$ cat src/rtl/fetch_sequencer.sv
// Instruction fetch sequencer: issues one fetch at a time to instruction
// memory, holds the returned word for decode, and redirects the program
// counter when execute resolves a taken branch.
module fetch_sequencer #(
    parameter int                 ADDR_W   = 25,
    parameter int                 INS_W    = 25,
    parameter logic [ADDR_W-1:0]  RESET_PC = '0
) (
    input  logic              clk,
    input  logic              rst_n,
    input  logic              halt,
    output logic              mem_req,
    output logic [ADDR_W-1:0] mem_addr,
    input  logic              mem_ack,
    input  logic [INS_W-1:0]  mem_rdata,
    output logic              ins_valid,
    output logic [INS_W-1:0]  ins,
    output logic [ADDR_W-1:0] ins_pc,
    input  logic              ins_ready,
    input  logic              br_valid,
    input  logic              branch,
    input  logic              zero,
    input  logic [ADDR_W-1:0] br_pc,
    input  logic [ADDR_W-1:0] ext,
    output logic              redirect
);

    typedef enum logic [2:0] {
        IDLE  = 3'd0,
        REQ   = 3'd1,
        WAIT  = 3'd2,
        DRAIN = 3'd3,
        HOLD  = 3'd4
    } state_t;

    state_t               r_state;
    logic [ADDR_W-1:0]    r_pc;
    logic [INS_W-1:0]     r_ins;
    logic [ADDR_W-1:0]    r_ins_pc;
    logic                 r_ins_valid;
    logic                 r_redirect;

    state_t               w_state_nxt;
    logic [ADDR_W-1:0]    w_pc_nxt;
    logic                 w_ins_valid_nxt;
    logic                 w_capture;
    logic                 w_taken;
    logic [ADDR_W-1:0]    w_target;
    logic [ADDR_W-1:0]    w_pc_inc;

    // Branch resolution; ext is two's complement so plain modulo addition
    // gives the signed displacement.
    assign w_taken  = br_valid & branch & zero;
    assign w_target = br_pc + ADDR_W'(1) + ext;
    assign w_pc_inc = r_pc + ADDR_W'(1);

    // A pending redirect suppresses the request so the stale pc is never fetched.
    assign mem_req   = (r_state == REQ) & ~halt & ~w_taken;
    assign mem_addr  = r_pc;
    assign ins_valid = r_ins_valid;
    assign ins       = r_ins;
    assign ins_pc    = r_ins_pc;
    assign redirect  = r_redirect;

    // Next-state, next-pc and capture decisions.
    always_comb begin
        w_state_nxt     = r_state;
        w_pc_nxt        = r_pc;
        w_ins_valid_nxt = r_ins_valid;
        w_capture       = 1'b0;
        case (r_state)
            IDLE: begin
                if (w_taken)    w_pc_nxt    = w_target;
                else if (!halt) w_state_nxt = REQ;
            end
            REQ: begin
                if (w_taken)      w_pc_nxt    = w_target;
                else if (mem_req) w_state_nxt = WAIT;
            end
            WAIT: begin
                if (w_taken) begin
                    // The in-flight word belongs to the wrong path; if it has
                    // not arrived yet it must still be absorbed in DRAIN.
                    w_pc_nxt    = w_target;
                    w_state_nxt = mem_ack ? REQ : DRAIN;
                end else if (mem_ack) begin
                    w_capture       = 1'b1;
                    w_ins_valid_nxt = 1'b1;
                    w_state_nxt     = HOLD;
                end
            end
            DRAIN: begin
                if (w_taken) w_pc_nxt    = w_target;
                if (mem_ack) w_state_nxt = halt ? IDLE : REQ;
            end
            HOLD: begin
                if (w_taken) begin
                    w_ins_valid_nxt = 1'b0;
                    w_pc_nxt        = w_target;
                    w_state_nxt     = REQ;
                end else if (ins_ready) begin
                    w_ins_valid_nxt = 1'b0;
                    w_pc_nxt        = w_pc_inc;
                    w_state_nxt     = halt ? IDLE : REQ;
                end
            end
            default: begin
                w_state_nxt     = IDLE;
                w_ins_valid_nxt = 1'b0;
            end
        endcase
    end

    // State, pc, held instruction and redirect pulse registers.
    always_ff @(posedge clk) begin
        if (!rst_n) begin
            r_state     <= IDLE;
            r_pc        <= RESET_PC;
            r_ins       <= '0;
            r_ins_pc    <= '0;
            r_ins_valid <= 1'b0;
            r_redirect  <= 1'b0;
        end else begin
            r_state     <= w_state_nxt;
            r_pc        <= w_pc_nxt;
            r_ins_valid <= w_ins_valid_nxt;
            r_redirect  <= w_taken;
            if (w_capture) begin
                r_ins    <= mem_rdata;
                r_ins_pc <= r_pc;
            end
        end
    end

endmodule

$ cat config.mk
export PLATFORM = ihp-sg13g2
export DESIGN_NAME = fetch_sequencer
export DESIGN_NICKNAME = d
export VERILOG_FILES = /design/src/rtl/fetch_sequencer.sv
export SDC_FILE = /design/constraint.sdc
export NUM_CORES = 1
export LEC_CHECK = 0
export ABC_CLOCK_PERIOD_IN_PS = 4000
export CORE_AREA = 18 18 199 202
export CTS_CLUSTER_DIAMETER = 80
export DETAILED_ROUTE_END_ITERATION = 10
export DIE_AREA = 0 0 217 220
export DONT_BUFFER_PORTS = 1
export MAX_ROUTING_LAYER = Metal4
export PLACE_DENSITY = 0.5
export SYNTH_ARGS = -nofsm -noshare
export SYNTH_HDL_FRONTEND = slang
export SYNTH_SLANG_ARGS = --single-unit
export TNS_END_PERCENT = 10
$ cat constraint.sdc
create_clock -name clk -period 4 [get_ports clk]
set_input_delay 0.8 -clock clk [delete_from_list [all_inputs] [get_ports clk]]
set_output_delay 0.8 -clock clk [all_outputs]
set_load 0.005 [all_outputs]
==> metrics.txt, run 1 <==
# TYPE chip_impl_metric gauge
chip_impl_info{name="run_status",value="finished with violations"} 1
chip_impl_info{name="failed_checks",value="max-fanout violations"} 1
chip_impl_metric{name="vdd_drop_max",unit="mV"} 4.77
chip_impl_metric{name="final_estimated_routing_congestion_in_global_placement",unit=""} 0.664
chip_impl_info{name="crit_path_start_kind",value="flip-flop"} 1
chip_impl_metric{name="start_util",unit="%"} 29.6
chip_impl_metric{name="post_cts_resize_count",unit=""} 0
chip_impl_info{name="dominant_cells_by_area_after_synthesis",value="sg13g2_dfrbpq_1 (40%), sg13g2_a21oi_1 (8.8%), sg13g2_nand2_1 (7.0%)"} 1
chip_impl_metric{name="drt-pass1-iter-count",unit=""} 4
chip_impl_metric{name="synth-seq-cells",unit=""} 80
chip_impl_metric{name="syn_area",unit="mm²"} 0.00968
chip_impl_metric{name="via_count_of_the_first_global_routing_pass",unit=""} 5025
chip_impl_metric{name="crit_cells",unit=""} 10
chip_impl_metric{name="cts.repair_timing.setup_buffer_count",unit=""} 0
chip_impl_metric{name="grt_antenna_before_repair",unit=""} 0
chip_impl_metric{name="final_layout_size_suffix_gt1_share",unit="%"} 2.67
chip_impl_info{name="main_combinational_cell_family_by_area_after_synthesis",value="simple AND/OR/NAND/NOR gates"} 1
chip_impl_metric{name="synthSimpleGateAreaFrac",unit="%"} 27.0
chip_impl_metric{name="critical_path.n_buffers_inverters",unit=""} 0
chip_impl_info{name="slowest_stage",value="sg13g2_nand4_1"} 1
chip_impl_metric{name="die_width",unit="µm"} 217
chip_impl_metric{name="placement_rows",unit=""} 48
chip_impl_info{name="worst_setup_path_startpoint",value="mem_addr[0]"} 1
chip_impl_metric{name="design.final.nets",unit=""} 872
chip_impl_metric{name="synth_cell_types",unit=""} 32
chip_impl_info{name="setup.worst_path.class",value="flip-flop to flip-flop"} 1
chip_impl_metric{name="number_of_max_fanout_violations_in_the_final_report",unit=""} 1
chip_impl_metric{name="postSynthCellCount",unit=""} 695
chip_impl_metric{name="netlist.area_leader.share",unit="%"} 40.5
chip_impl_metric{name="core_area",unit="mm²"} 0.0327
chip_impl_metric{name="routed-via-count",unit=""} 4788
chip_impl_info{name="yosys.area.top_type",value="sg13g2_dfrbpq_1"} 1
chip_impl_info{name="timing.critical_path.to_type",value="flip-flop"} 1
chip_impl_metric{name="cts_buffers",unit=""} 17
chip_impl_metric{name="die_area",unit="mm²"} 0.0477
chip_impl_metric{name="areaGrowthSynthToFinish",unit="%"} 12.5
chip_impl_metric{name="synth_compound_gate_area_share",unit="%"} 19.6
chip_impl_metric{name="routedLengthmetal2",unit="µm"} 10700
chip_impl_metric{name="reg2regPathDepth",unit=""} 10
chip_impl_metric{name="timing.final.crit_period",unit="ns"} 2.31
chip_impl_metric{name="static_leakage",unit="nW"} 1400
chip_impl_metric{name="max_stage_delay",unit="ns"} 0.30
chip_impl_info{name="root_buffer",value="sg13g2_buf_8"} 1
chip_impl_metric{name="setup_ws",unit="ns"} 1.69
chip_impl_metric{name="synth-seq-area-share",unit="%"} 40.5
chip_impl_metric{name="antennaDiodeCount",unit=""} 0
chip_impl_metric{name="power_density",unit="mW/mm²"} 199
chip_impl_info{name="dominant_delay_contributor_by_cell_family_on_the_critical_path",value="simple AND/OR/NAND/NOR gates"} 1
chip_impl_metric{name="insertion_delay",unit="ns"} 0.30
chip_impl_metric{name="routed_wire_per_std_cell",unit="µm"} 28.2
chip_impl_metric{name="port_buffers",unit=""} 0
chip_impl_info{name="rsz0062_at_grt",value="no"} 1
chip_impl_info{name="worst_hold_path_type",value="flip-flop to flip-flop"} 1
chip_impl_metric{name="finalSetupViolations",unit=""} 0
chip_impl_metric{name="report.final.hold_viol_count",unit=""} 0
chip_impl_info{name="worstSetupEndpoint",value="mem_addr[24]"} 1
chip_impl_metric{name="floorplan.io_pins",unit=""} 161
chip_impl_info{name="highest-signal-layer",value="Metal4"} 1
chip_impl_metric{name="tightest_slew",unit="ns"} 0.394
chip_impl_metric{name="fmax",unit="MHz"} 434
chip_impl_metric{name="synth.mux.area_fraction",unit="%"} 0.562
chip_impl_info{name="critical_path.most_common_cell",value="sg13g2_nand4_1"} 1
chip_impl_metric{name="metal4_length",unit="µm"} 372
chip_impl_metric{name="holdBufCountCts",unit=""} 0
chip_impl_metric{name="max-clock-path-buffers",unit=""} 2
chip_impl_metric{name="grt_max_degree",unit=""} 17
chip_impl_metric{name="worstPathMaxFanout",unit=""} 8
chip_impl_metric{name="cts.reportedPaths.clkPinSlew",unit="ns"} 0.03
chip_impl_metric{name="syn_area_per_cell",unit="µm²"} 13.9
chip_impl_metric{name="timing.setup.tns",unit="ns"} 0
chip_impl_metric{name="chipHeight",unit="µm"} 220
chip_impl_metric{name="cp.required",unit="ns"} 4.17
chip_impl_metric{name="grt_overflow_total",unit=""} 0
chip_impl_info{name="critical_path.cell_chain",value="and3_1 > nand4_1 > nor4_2 > nand4_1 > nor3_2 > nand4_1 > a21oi_1 > nor2b_1 > o21ai_1 > nand3b_1"} 1
chip_impl_metric{name="routed_length_on_metal3",unit="µm"} 11100
chip_impl_metric{name="worst-endpoint-arrival",unit="ns"} 2.48
chip_impl_metric{name="route.detailed.drc",unit=""} 0
chip_impl_metric{name="grt_first_pass_wirelength",unit="µm"} 33600
chip_impl_metric{name="ff2ff_setup_slack",unit="ns"} 1.69
chip_impl_metric{name="ys_warn_count",unit=""} 1
chip_impl_metric{name="via_per_instance_ratio",unit=""} 6.08
chip_impl_metric{name="routed_wirelength",unit="µm"} 22200
chip_impl_info{name="cts_tree",value="done"} 1
chip_impl_metric{name="final_antenna_net_count",unit=""} 0
chip_impl_metric{name="drv.max_cap_violation_count",unit=""} 0
chip_impl_metric{name="synthXorXnorAreaFrac",unit="%"} 6.60
chip_impl_metric{name="groute.usage.overall",unit="%"} 8.68
chip_impl_metric{name="hpwl",unit="µm"} 18200
chip_impl_metric{name="slew_headroom",unit="%"} 84.3
chip_impl_metric{name="tap_cells",unit=""} 0
chip_impl_metric{name="cts_sinks",unit=""} 80
chip_impl_metric{name="detailedRoute.firstIterationViolations",unit=""} 194
chip_impl_metric{name="layout_worst_path_cycle_share",unit="%"} 57.7
chip_impl_info{name="rr_startpoint",value="mem_addr[0]"} 1
chip_impl_metric{name="timing_max_transition_violations_final",unit=""} 0
chip_impl_info{name="timing.rr.end",value="mem_addr[24]"} 1
chip_impl_metric{name="htreeDepth",unit=""} 4
chip_impl_metric{name="final.setup_skew",unit="ns"} 0.00378
chip_impl_metric{name="num-fill-cells",unit=""} 2200
chip_impl_metric{name="dp_worst_setup_slack",unit="ns"} 1.45
==> cell type report <==
cell class	instances	area, µm²	share of cell area (%)
repair buffers	44	319	2.93
clock buffers	17	749	6.88
inverters	22	120	1.10
tie cells	80	581	5.33
multi-input cells	544	5200	47.8
flip-flops and latches	80	3920	36.0
==> sequential cells by signal, indices dropped and copies added (netlist names) <==
| name | count |
|---|---|
| ins | 25 |
| ins_pc | 25 |
| mem_addr | 25 |
| r_state | 3 |
| ins_valid | 1 |
| redirect | 1 |
==> worst min-delay path, cell delays in order, from the launching register on <==
cell and delay, ns:
sg13g2_dfrbpq_1 0.18, sg13g2_nand2b_1 0.04, sg13g2_a21oi_1 0.05
==> per-layer routing <==
metal   track usage (%)  up-vias
Metal2             14.2     2208
Metal3             11.1       36
Metal5                -        -
Metal1                -     2544
Metal4                0        0
==> through the flow <==
step | hold slack [ns] | utilization (%) | power, mW | cells | cell area (µm²)
finish | 0.318 | 33.3 | 2.17 | 787 | 10900
global route | 0.339 | 33.3 | 2.25 | 787 | 10900
CTS | 0.324 | 33.3 | 2.19 | 787 | 10900
detailed placement | 0.315 | 31.0 | 1.32 | 770 | 10100
global placement | 0.311 | 31.0 | 1.32 | 770 | 10100
floorplan | 0.291 | - | 1.28 | 774 | 10300
==> Yosys cell counts <==
master and number:
sg13g2_xor2_1 15, sg13g2_buf_4 3, sg13g2_o21ai_1 60, sg13g2_nand2_1 94, sg13g2_nor4_2 1, sg13g2_nor2_1 42, sg13g2_nand2b_1 56, sg13g2_or2_2 1
sg13g2_a21o_1 15, sg13g2_buf_1 41, sg13g2_dfrbpq_1 80, sg13g2_nor3_1 24, sg13g2_inv_1 22, sg13g2_and2_1 15, sg13g2_nand3_1 21, sg13g2_mux2_1 3
sg13g2_or2_1 9, sg13g2_or3_1 1, sg13g2_a21oi_1 94, sg13g2_xnor2_1 29, sg13g2_a22oi_1 15, sg13g2_nor3_2 1, sg13g2_buf_8 4, sg13g2_and3_1 8
sg13g2_nor2b_1 7, sg13g2_nor4_1 7, sg13g2_nand4_1 10, sg13g2_tiehi 1, sg13g2_or3_2 1, sg13g2_a221oi_1 10, sg13g2_nand3b_1 4, sg13g2_and4_1 1
==> cell usage in the layout (no fill, tap or decap), drive strengths merged, types with 25 or more instances in the layout <==
| cell | netlist | layout |
|---|---|---|
| nor3 | 25 | 25 |
| o21ai | 60 | 60 |
| a21oi | 94 | 94 |
| buf | 48 | 61 |
| nor2 | 42 | 42 |
| nand2b | 56 | 56 |
| dfrbpq | 80 | 80 |
| xnor2 | 29 | 29 |
| nand2 | 94 | 94 |
| tiehi | 1 | 80 |
==> logic make-up (layout without fill, tap and decap cells) <==
kind of cell / after synthesis / after routing
XOR/XNOR: 44 / 44
AND/OR/NAND/NOR: 303 / 303
flip-flops: 80 / 80
multiplexers: 3 / 3
buffers and inverters: 70 / 83
other: 1 / 80
AO/OA/AOI/OAI: 194 / 194
==> report_power, final <==
group	total [mW]	internal (mW)	switching, mW
Sequential	1.13	1.11	0.0197
Clock	0.861	0.598	0.262
Combinational	0.178	0.0763	0.102
Total	2.17	1.78	0.383
==> worst min path at each step <==
stage / from / cells after the start / endpoint
6_report: ins[13] / 2 / ins[13]
5_1_grt: ins[20] / 2 / ins[20]
4_1_cts: ins[19] / 2 / ins[19]
3_5_place_dp: ins[19] / 2 / ins[19]
3_3_place_gp: ins[19] / 2 / ins[19]
2_1_floorplan: ins[0] / 2 / ins[0]
(Power assumes the default switching activity.)
==> inputs of run 2 (changes only) <==
--- a/config.mk
+++ b/config.mk
@@ -5,7 +5,7 @@
 export SDC_FILE = /design/constraint.sdc
 export NUM_CORES = 1
 export LEC_CHECK = 0
-export ABC_CLOCK_PERIOD_IN_PS = 4000
+export ABC_CLOCK_PERIOD_IN_PS = 2300
 export CORE_AREA = 18 18 199 202
 export CTS_CLUSTER_DIAMETER = 80
 export DETAILED_ROUTE_END_ITERATION = 10
==> constraint.sdc (replaced) <==
create_clock -name clk -period 2.3 [get_ports clk]
set_input_delay 0.46 -clock clk [delete_from_list [all_inputs] [get_ports clk]]
set_output_delay 0.46 -clock clk [all_outputs]
set_load 0.005 [all_outputs]
==> run 2 against run 1 <==
Effect of this change: highest routed layer unchanged; worst setup slack worse by 1.4 ns; cell count grew 1.9%; the flow still finishes with violations (max-fanout violations); hold slack worse by 0.064 ns; register-to-register slack got worse by 1.4 ns; global-route usage grew 0.11 points; sequential power increased by 73%; count of clock-buffer cells in the layout stayed put; critical endpoint unchanged.
==> metrics.txt, run 2 (synthesis results as in run 1) <==
# TYPE chip_impl_metric gauge
chip_impl_metric{name="final_antenna_net_count",unit=""} 0
chip_impl_metric{name="drv.max_cap_violation_count",unit=""} 0
chip_impl_metric{name="grt_overflow_total",unit=""} 0
chip_impl_info{name="critical_path.cell_chain",value="and3_1 > nand4_1 > nor4_2 > nand4_1 > nor3_2 > nand4_1 > a21oi_1 > nor2b_1 > o21ai_1 > nand3b_1"} 1
chip_impl_metric{name="vdd_drop_max",unit="mV"} 3.78
chip_impl_metric{name="drt-pass1-iter-count",unit=""} 4
chip_impl_info{name="run_status",value="finished with violations"} 1
chip_impl_metric{name="timing.hold.worst_path_depth",unit=""} 2
chip_impl_metric{name="hpwl",unit="µm"} 18600
chip_impl_info{name="commonest_cells_after_routing_fill_and_taps_aside",value="sg13g2_nand2_1 (94), sg13g2_a21oi_1 (94), sg13g2_dfrbpq_1 (80), sg13g2_tiehi (80), sg13g2_o21ai_1 (60)"} 1
chip_impl_metric{name="fmax",unit="MHz"} 488
chip_impl_metric{name="number_of_max_fanout_violations_in_the_final_report",unit=""} 1
chip_impl_metric{name="placement_rows",unit=""} 48
chip_impl_metric{name="via_per_instance_ratio",unit=""} 6.10
chip_impl_metric{name="clockPowerShare",unit="%"} 39.7
chip_impl_metric{name="htreeDepth",unit=""} 4
chip_impl_metric{name="design.final.nets",unit=""} 887
chip_impl_metric{name="post_cts_resize_count",unit=""} 0
chip_impl_metric{name="num-fill-cells",unit=""} 2208
chip_impl_metric{name="finalSetupViolations",unit=""} 0
chip_impl_info{name="root_buffer",value="sg13g2_buf_8"} 1
chip_impl_metric{name="timing.setup.tns",unit="ns"} 0
chip_impl_metric{name="floorplan.io_pins",unit=""} 161
chip_impl_metric{name="static_leakage",unit="nW"} 1390
chip_impl_metric{name="max_stage_delay",unit="ns"} 0.27
chip_impl_info{name="critical_path.most_common_cell",value="sg13g2_nand4_1"} 1
chip_impl_metric{name="groute.usage.overall",unit="%"} 8.79
chip_impl_metric{name="die_area",unit="mm²"} 0.0477
chip_impl_metric{name="utilization",unit="%"} 33.6
chip_impl_metric{name="detailedRoute.firstIterationViolations",unit=""} 195
chip_impl_metric{name="areaGrowthSynthToFinish",unit="%"} 13.7
chip_impl_metric{name="internal_power",unit="mW"} 3.11
chip_impl_metric{name="holdBufCountCts",unit=""} 0
chip_impl_metric{name="routed_wirelength",unit="µm"} 22600
chip_impl_metric{name="grt_first_pass_wirelength",unit="µm"} 34100
chip_impl_metric{name="core_area",unit="mm²"} 0.0327
chip_impl_metric{name="reg2regPathDepth",unit=""} 10
chip_impl_metric{name="layout_worst_path_cycle_share",unit="%"} 89.0
chip_impl_info{name="rsz0062_at_grt",value="no"} 1
chip_impl_metric{name="max-clock-path-buffers",unit=""} 2
chip_impl_metric{name="report.final.hold_viol_count",unit=""} 0
chip_impl_metric{name="routed-via-count",unit=""} 4893
chip_impl_metric{name="final_estimated_routing_congestion_in_global_placement",unit=""} 0.675
chip_impl_metric{name="final.setup_skew",unit="ns"} 0.00603
chip_impl_metric{name="worst-endpoint-arrival",unit="ns"} 2.22
chip_impl_info{name="failed_checks",value="max-fanout violations"} 1
chip_impl_metric{name="start_util",unit="%"} 29.6
chip_impl_metric{name="worstPathMaxFanout",unit=""} 6
chip_impl_metric{name="grt_max_degree",unit=""} 17
chip_impl_metric{name="cts_buffers",unit=""} 17
chip_impl_metric{name="share_comb_of_total_power",unit="%"} 8.5
chip_impl_metric{name="port_buffers",unit=""} 0
chip_impl_info{name="setup.worst_path.class",value="flip-flop to flip-flop"} 1
chip_impl_metric{name="cts_sinks",unit=""} 80
chip_impl_info{name="hold_path_startpoint",value="rst_n"} 1
chip_impl_metric{name="grt_antenna_before_repair",unit=""} 0
chip_impl_info{name="worst_hold_path_type",value="input port to flip-flop"} 1
chip_impl_metric{name="ff2ff_setup_slack",unit="ns"} 0.25
chip_impl_metric{name="tap_cells",unit=""} 0
chip_impl_metric{name="route.detailed.drc",unit=""} 0
chip_impl_metric{name="chipHeight",unit="µm"} 220
chip_impl_metric{name="seq_power_share",unit="%"} 51.8
chip_impl_metric{name="tightest_slew",unit="ns"} 0.380
chip_impl_info{name="timing.critical_path.to_type",value="flip-flop"} 1
chip_impl_info{name="hold_end",value="mem_addr[22]"} 1
chip_impl_metric{name="cp.required",unit="ns"} 2.47
chip_impl_metric{name="timing.final.crit_period",unit="ns"} 2.05
chip_impl_metric{name="die_width",unit="µm"} 217
chip_impl_metric{name="power.net_switching",unit="mW"} 0.676
chip_impl_metric{name="routed_wire_per_std_cell",unit="µm"} 28.1
chip_impl_info{name="cts_tree",value="done"} 1
chip_impl_metric{name="power_density",unit="mW/mm²"} 344
chip_impl_metric{name="cts.repair_timing.setup_buffer_count",unit=""} 0
chip_impl_metric{name="antennaDiodeCount",unit=""} 0
chip_impl_metric{name="via_count_of_the_first_global_routing_pass",unit=""} 4937
chip_impl_metric{name="cts.reportedPaths.clkPinSlew",unit="ns"} 0.03
chip_impl_metric{name="timing_max_transition_violations_final",unit=""} 0
chip_impl_metric{name="final_layout_size_suffix_gt1_share",unit="%"} 3.12
chip_impl_info{name="slowest_stage",value="sg13g2_nand4_1"} 1
chip_impl_metric{name="power.share.switching",unit="%"} 17.9
chip_impl_metric{name="insertion_delay",unit="ns"} 0.29
chip_impl_info{name="timing.rr.end",value="mem_addr[24]"} 1
chip_impl_info{name="crit_path_start_kind",value="flip-flop"} 1
chip_impl_metric{name="slew_headroom",unit="%"} 84.9
chip_impl_info{name="rr_startpoint",value="mem_addr[2]"} 1
-- run 2: worst max-delay path: cells and delay by family (launching register included) --
kind | cells | cell delay [ns]
compound gates | 2 | 0.21
flops | 1 | 0.25
simple gates | 8 | 1.46
-- run 2: how the worst max path moves through the flow --
| stage | cells past startpoint | to | slack [ns] | startpoint |
|---|---|---|---|---|
| global placement | 10 | mem_addr[20] | 0.25 | br_pc[0] |
| floorplan | 11 | mem_addr[24] | 0.32 | br_pc[0] |
| finish | 10 | mem_addr[24] | 0.25 | mem_addr[2] |
| detailed placement | 10 | mem_addr[20] | 0.19 | br_pc[0] |
| CTS | 10 | mem_addr[24] | 0.29 | mem_addr[2] |
| global route | 10 | mem_addr[24] | 0.13 | mem_addr[2] |
-- run 2: power groups by stage --
stage,logic (mW),registers (mW),clock network (mW)
2_1_floorplan,0.268,1.96,0
3_3_place_gp,0.325,1.98,0
3_5_place_dp,0.326,1.98,0
4_1_cts,0.327,1.96,1.54
5_1_grt,0.371,1.96,1.60
6_report,0.323,1.96,1.50
-- run 2: final cells by class --
type                            instances  area, µm²  share of cell area [%]
Clock buffer                           17        749                    6.81
Inverter                               22        120                    1.09
Multi-Input combinational cell        544       5200                    47.3
Sequential cell                        80       3920                    35.6
Tie cell                               80        581                    5.28
Timing Repair Buffer                   59        435                    3.96
-- run 2: through the flow --
stage	instance area [µm²]	total power [mW]	hold slack, ns	setup WS [ns]	std cells
floorplan	10300	2.23	0.291	0.325	774
finish	11000	3.78	0.254	0.253	802
global route	11000	3.93	0.233	0.133	802
detailed placement	10300	2.30	0.315	0.192	785
global placement	10300	2.30	0.313	0.246	785
CTS	11000	3.82	0.233	0.295	802
-- run 2: per-layer routing --
| layer | routed length, µm | GRT usage [%] | part of all wire [%] |
|---|---|---|---|
| Metal2 | 10900 | 14.2 | 48 |
| Metal3 | 11400 | 11.4 | 50 |
| Metal4 | 258 | 0 | 1.1 |
| Metal5 | 0 | - | 0 |
==> inputs of run 3 (changes only) <==
--- a/config.mk
+++ b/config.mk
@@ -6,13 +6,15 @@
 export NUM_CORES = 1
 export LEC_CHECK = 0
 export ABC_CLOCK_PERIOD_IN_PS = 2300
+export CELL_PAD_IN_SITES_DETAIL_PLACEMENT = 0
+export CELL_PAD_IN_SITES_GLOBAL_PLACEMENT = 1
 export CORE_AREA = 18 18 199 202
 export CTS_CLUSTER_DIAMETER = 80
 export DETAILED_ROUTE_END_ITERATION = 10
 export DIE_AREA = 0 0 217 220
 export DONT_BUFFER_PORTS = 1
 export MAX_ROUTING_LAYER = Metal4
-export PLACE_DENSITY = 0.5
+export PLACE_DENSITY = 0.6
 export SYNTH_ARGS = -nofsm -noshare
 export SYNTH_HDL_FRONTEND = slang
 export SYNTH_SLANG_ARGS = --single-unit
==> run 3 against run 2 <==
Effect of this change: cell count rose by 0.25%; combinational power is 2% higher; critical path depth is the same; the run still ends with max-fanout violations unresolved; sequential power is essentially flat; largest cell class unchanged; sequential cell count did not move.
==> metrics.txt, run 3 (synthesis results as in run 1) <==
# TYPE chip_impl_metric gauge
chip_impl_metric{name="port_buffers",unit=""} 0
chip_impl_metric{name="cts.reportedPaths.clkPinSlew",unit="ns"} 0.03
chip_impl_metric{name="cts.repair_timing.setup_buffer_count",unit=""} 0
chip_impl_metric{name="routed_wirelength",unit="µm"} 23900
chip_impl_info{name="worst_hold_path_type",value="input port to flip-flop"} 1
chip_impl_metric{name="final_estimated_routing_congestion_in_global_placement",unit=""} 0.699
chip_impl_metric{name="htreeDepth",unit=""} 4
chip_impl_metric{name="groute.usage.overall",unit="%"} 9.28
chip_impl_metric{name="hpwl",unit="µm"} 19700
chip_impl_metric{name="place.detailed.instances",unit=""} 787
chip_impl_metric{name="grt_antenna_before_repair",unit=""} 0
chip_impl_info{name="root_buffer",value="sg13g2_buf_8"} 1
chip_impl_metric{name="fmax",unit="MHz"} 478
chip_impl_metric{name="via_count_of_the_first_global_routing_pass",unit=""} 5065
chip_impl_metric{name="post-route-cell-area",unit="mm²"} 0.0110
chip_impl_metric{name="insertion_delay",unit="ns"} 0.29
chip_impl_metric{name="start_util",unit="%"} 29.6
chip_impl_metric{name="placement.cell_area",unit="mm²"} 0.0103
chip_impl_metric{name="tap_cells",unit=""} 0
chip_impl_info{name="crit_path_start_kind",value="flip-flop"} 1
chip_impl_info{name="rsz0062_at_grt",value="no"} 1
chip_impl_metric{name="die_area",unit="mm²"} 0.0477
chip_impl_metric{name="grt_first_pass_wirelength",unit="µm"} 35900
chip_impl_metric{name="fin_cells",unit=""} 804
chip_impl_metric{name="timing.setup.tns",unit="ns"} 0
chip_impl_metric{name="timing_max_transition_violations_final",unit=""} 0
chip_impl_metric{name="layout_worst_path_cycle_share",unit="%"} 90.9
chip_impl_metric{name="design.final.nets",unit=""} 889
chip_impl_info{name="critical_path.most_common_cell",value="sg13g2_nand4_1"} 1
chip_impl_metric{name="power_density",unit="mW/mm²"} 344
chip_impl_metric{name="drt-pass1-iter-count",unit=""} 4
chip_impl_metric{name="cts_sinks",unit=""} 80
chip_impl_metric{name="final.setup_skew",unit="ns"} 0.00347
chip_impl_metric{name="die_width",unit="µm"} 217
chip_impl_metric{name="final_antenna_net_count",unit=""} 0
chip_impl_info{name="critical_path.cell_chain",value="and3_1 > nand4_1 > nor4_2 > nand4_1 > nor3_2 > nand4_1 > a21oi_1 > nor2b_1 > o21ai_1 > nand3b_1"} 1
chip_impl_metric{name="max_stage_delay",unit="ns"} 0.28
chip_impl_metric{name="critical_path.n_buffers_inverters",unit=""} 0
chip_impl_metric{name="number_of_max_fanout_violations_in_the_final_report",unit=""} 1
chip_impl_metric{name="reg2regPathDepth",unit=""} 10
chip_impl_metric{name="floorplan.io_pins",unit=""} 161
chip_impl_metric{name="final_layout_size_suffix_gt1_share",unit="%"} 2.99
chip_impl_info{name="cts_tree",value="done"} 1
chip_impl_metric{name="ff2ff_setup_slack",unit="ns"} 0.21
chip_impl_metric{name="core_area",unit="mm²"} 0.0327
chip_impl_metric{name="worstPathMaxFanout",unit=""} 5
chip_impl_metric{name="grt_overflow_total",unit=""} 0
chip_impl_metric{name="cp.required",unit="ns"} 2.47
chip_impl_metric{name="crit_cells",unit=""} 10
chip_impl_info{name="dominant_delay_contributor_by_cell_family_on_the_critical_path",value="simple AND/OR/NAND/NOR gates"} 1
chip_impl_info{name="slowest_stage",value="sg13g2_nor4_2"} 1
chip_impl_metric{name="report.final.hold_viol_count",unit=""} 0
chip_impl_metric{name="routed-via-count",unit=""} 4976
chip_impl_metric{name="slew_headroom",unit="%"} 80.8
chip_impl_info{name="worst_setup_path_startpoint",value="mem_addr[4]"} 1
chip_impl_metric{name="antennaDiodeCount",unit=""} 0
chip_impl_metric{name="grt_max_degree",unit=""} 17
chip_impl_metric{name="chipHeight",unit="µm"} 220
chip_impl_metric{name="holdBufCountCts",unit=""} 0
chip_impl_info{name="setup.worst_path.class",value="flip-flop to flip-flop"} 1
chip_impl_info{name="run_status",value="finished with violations"} 1
chip_impl_metric{name="drv.max_cap_violation_count",unit=""} 0
chip_impl_metric{name="max-clock-path-buffers",unit=""} 2
chip_impl_info{name="worstSetupEndpoint",value="mem_addr[24]"} 1
chip_impl_metric{name="routed_wire_per_std_cell",unit="µm"} 29.7
chip_impl_metric{name="worst-endpoint-arrival",unit="ns"} 2.26
chip_impl_metric{name="tightest_slew",unit="ns"} 0.481
chip_impl_info{name="commonest_cells_after_routing_fill_and_taps_aside",value="sg13g2_nand2_1 (94), sg13g2_a21oi_1 (94), sg13g2_dfrbpq_1 (80), sg13g2_tiehi (80), sg13g2_o21ai_1 (60)"} 1
chip_impl_metric{name="cts_buffers",unit=""} 17
chip_impl_metric{name="detailedRoute.firstIterationViolations",unit=""} 316
chip_impl_metric{name="vdd_drop_max",unit="mV"} 4.35
chip_impl_metric{name="placement_rows",unit=""} 48
chip_impl_info{name="timing.critical_path.to_type",value="flip-flop"} 1
chip_impl_info{name="failed_checks",value="max-fanout violations"} 1
chip_impl_info{name="rr_startpoint",value="mem_addr[4]"} 1
chip_impl_metric{name="timing.final.crit_period",unit="ns"} 2.09
chip_impl_metric{name="post_cts_resize_count",unit=""} 0
chip_impl_metric{name="areaGrowthSynthToFinish",unit="%"} 13.9
chip_impl_metric{name="static_leakage",unit="nW"} 1390
chip_impl_metric{name="finalSetupViolations",unit=""} 0
chip_impl_metric{name="via_per_instance_ratio",unit=""} 6.19
chip_impl_info{name="timing.rr.end",value="mem_addr[24]"} 1
chip_impl_metric{name="route.detailed.drc",unit=""} 0
[run 3: cell types whose count changed in the layout (fill, tap and decap cells not counted)]
cell	change
sg13g2_buf_2	-2
sg13g2_buf_8	+1
sg13g2_buf_1	+3
[run 3: final cells by class]
| class | instances | area, µm² |
|---|---|---|
| Tie cell | 80 | 581 |
| Fill cell | 2183 | 21700 |
| Timing Repair Buffer | 61 | 463 |
| Inverter | 22 | 120 |
| Clock buffer | 17 | 749 |
| Sequential cell | 80 | 3920 |
| Multi-Input combinational cell | 544 | 5200 |
[run 3: report_power, final]
group | switching, mW | total, mW | internal [mW]
sequential | 0.0289 | 1.96 | 1.93
combinational | 0.192 | 0.329 | 0.137
clock | 0.470 | 1.51 | 1.04
total | 0.690 | 3.80 | 3.11
[run 3: worst min-delay path by stage]
stage	start	to	slack (ns)	cells after the start
2_1_floorplan	ins[0]	ins[0]	0.29	2
3_3_place_gp	ins_pc[0]	ins_pc[0]	0.31	2
3_5_place_dp	ins[23]	ins[23]	0.32	2
4_1_cts	mem_rdata[6]	ins[6]	0.25	2
5_1_grt	mem_rdata[24]	ins[24]	0.24	2
6_report	rst_n	mem_addr[5]	0.26	2
[run 3: worst register-to-register path, delay by kind of cell, from the launching register on]
| kind | cells | stage delay, ns |
|---|---|---|
| AO/OA/AOI/OAI | 2 | 0.21 |
| AND/OR/NAND/NOR | 8 | 1.51 |
| flip-flops | 1 | 0.24 |
[run 3: per-layer routing]
layer	track usage (%)	routed length (µm)
Metal2	15.5	11900
Metal3	11.4	11500
Metal4	0.261	487
Metal5	-	0
[run 3: per-stage QoR]
stage / hold slack (ns) / total power [mW] / setup WS [ns] / utilization, %
after detailed placement: 0.315 / 2.31 / 0.132 / 31.4
final: 0.263 / 3.80 / 0.209 / 33.7
after global placement: 0.312 / 2.30 / 0.179 / 31.4
after CTS: 0.248 / 3.84 / 0.217 / 33.7
after global routing: 0.244 / 3.93 / 0.00961 / 33.7
after floorplan: 0.291 / 2.23 / 0.325 / -
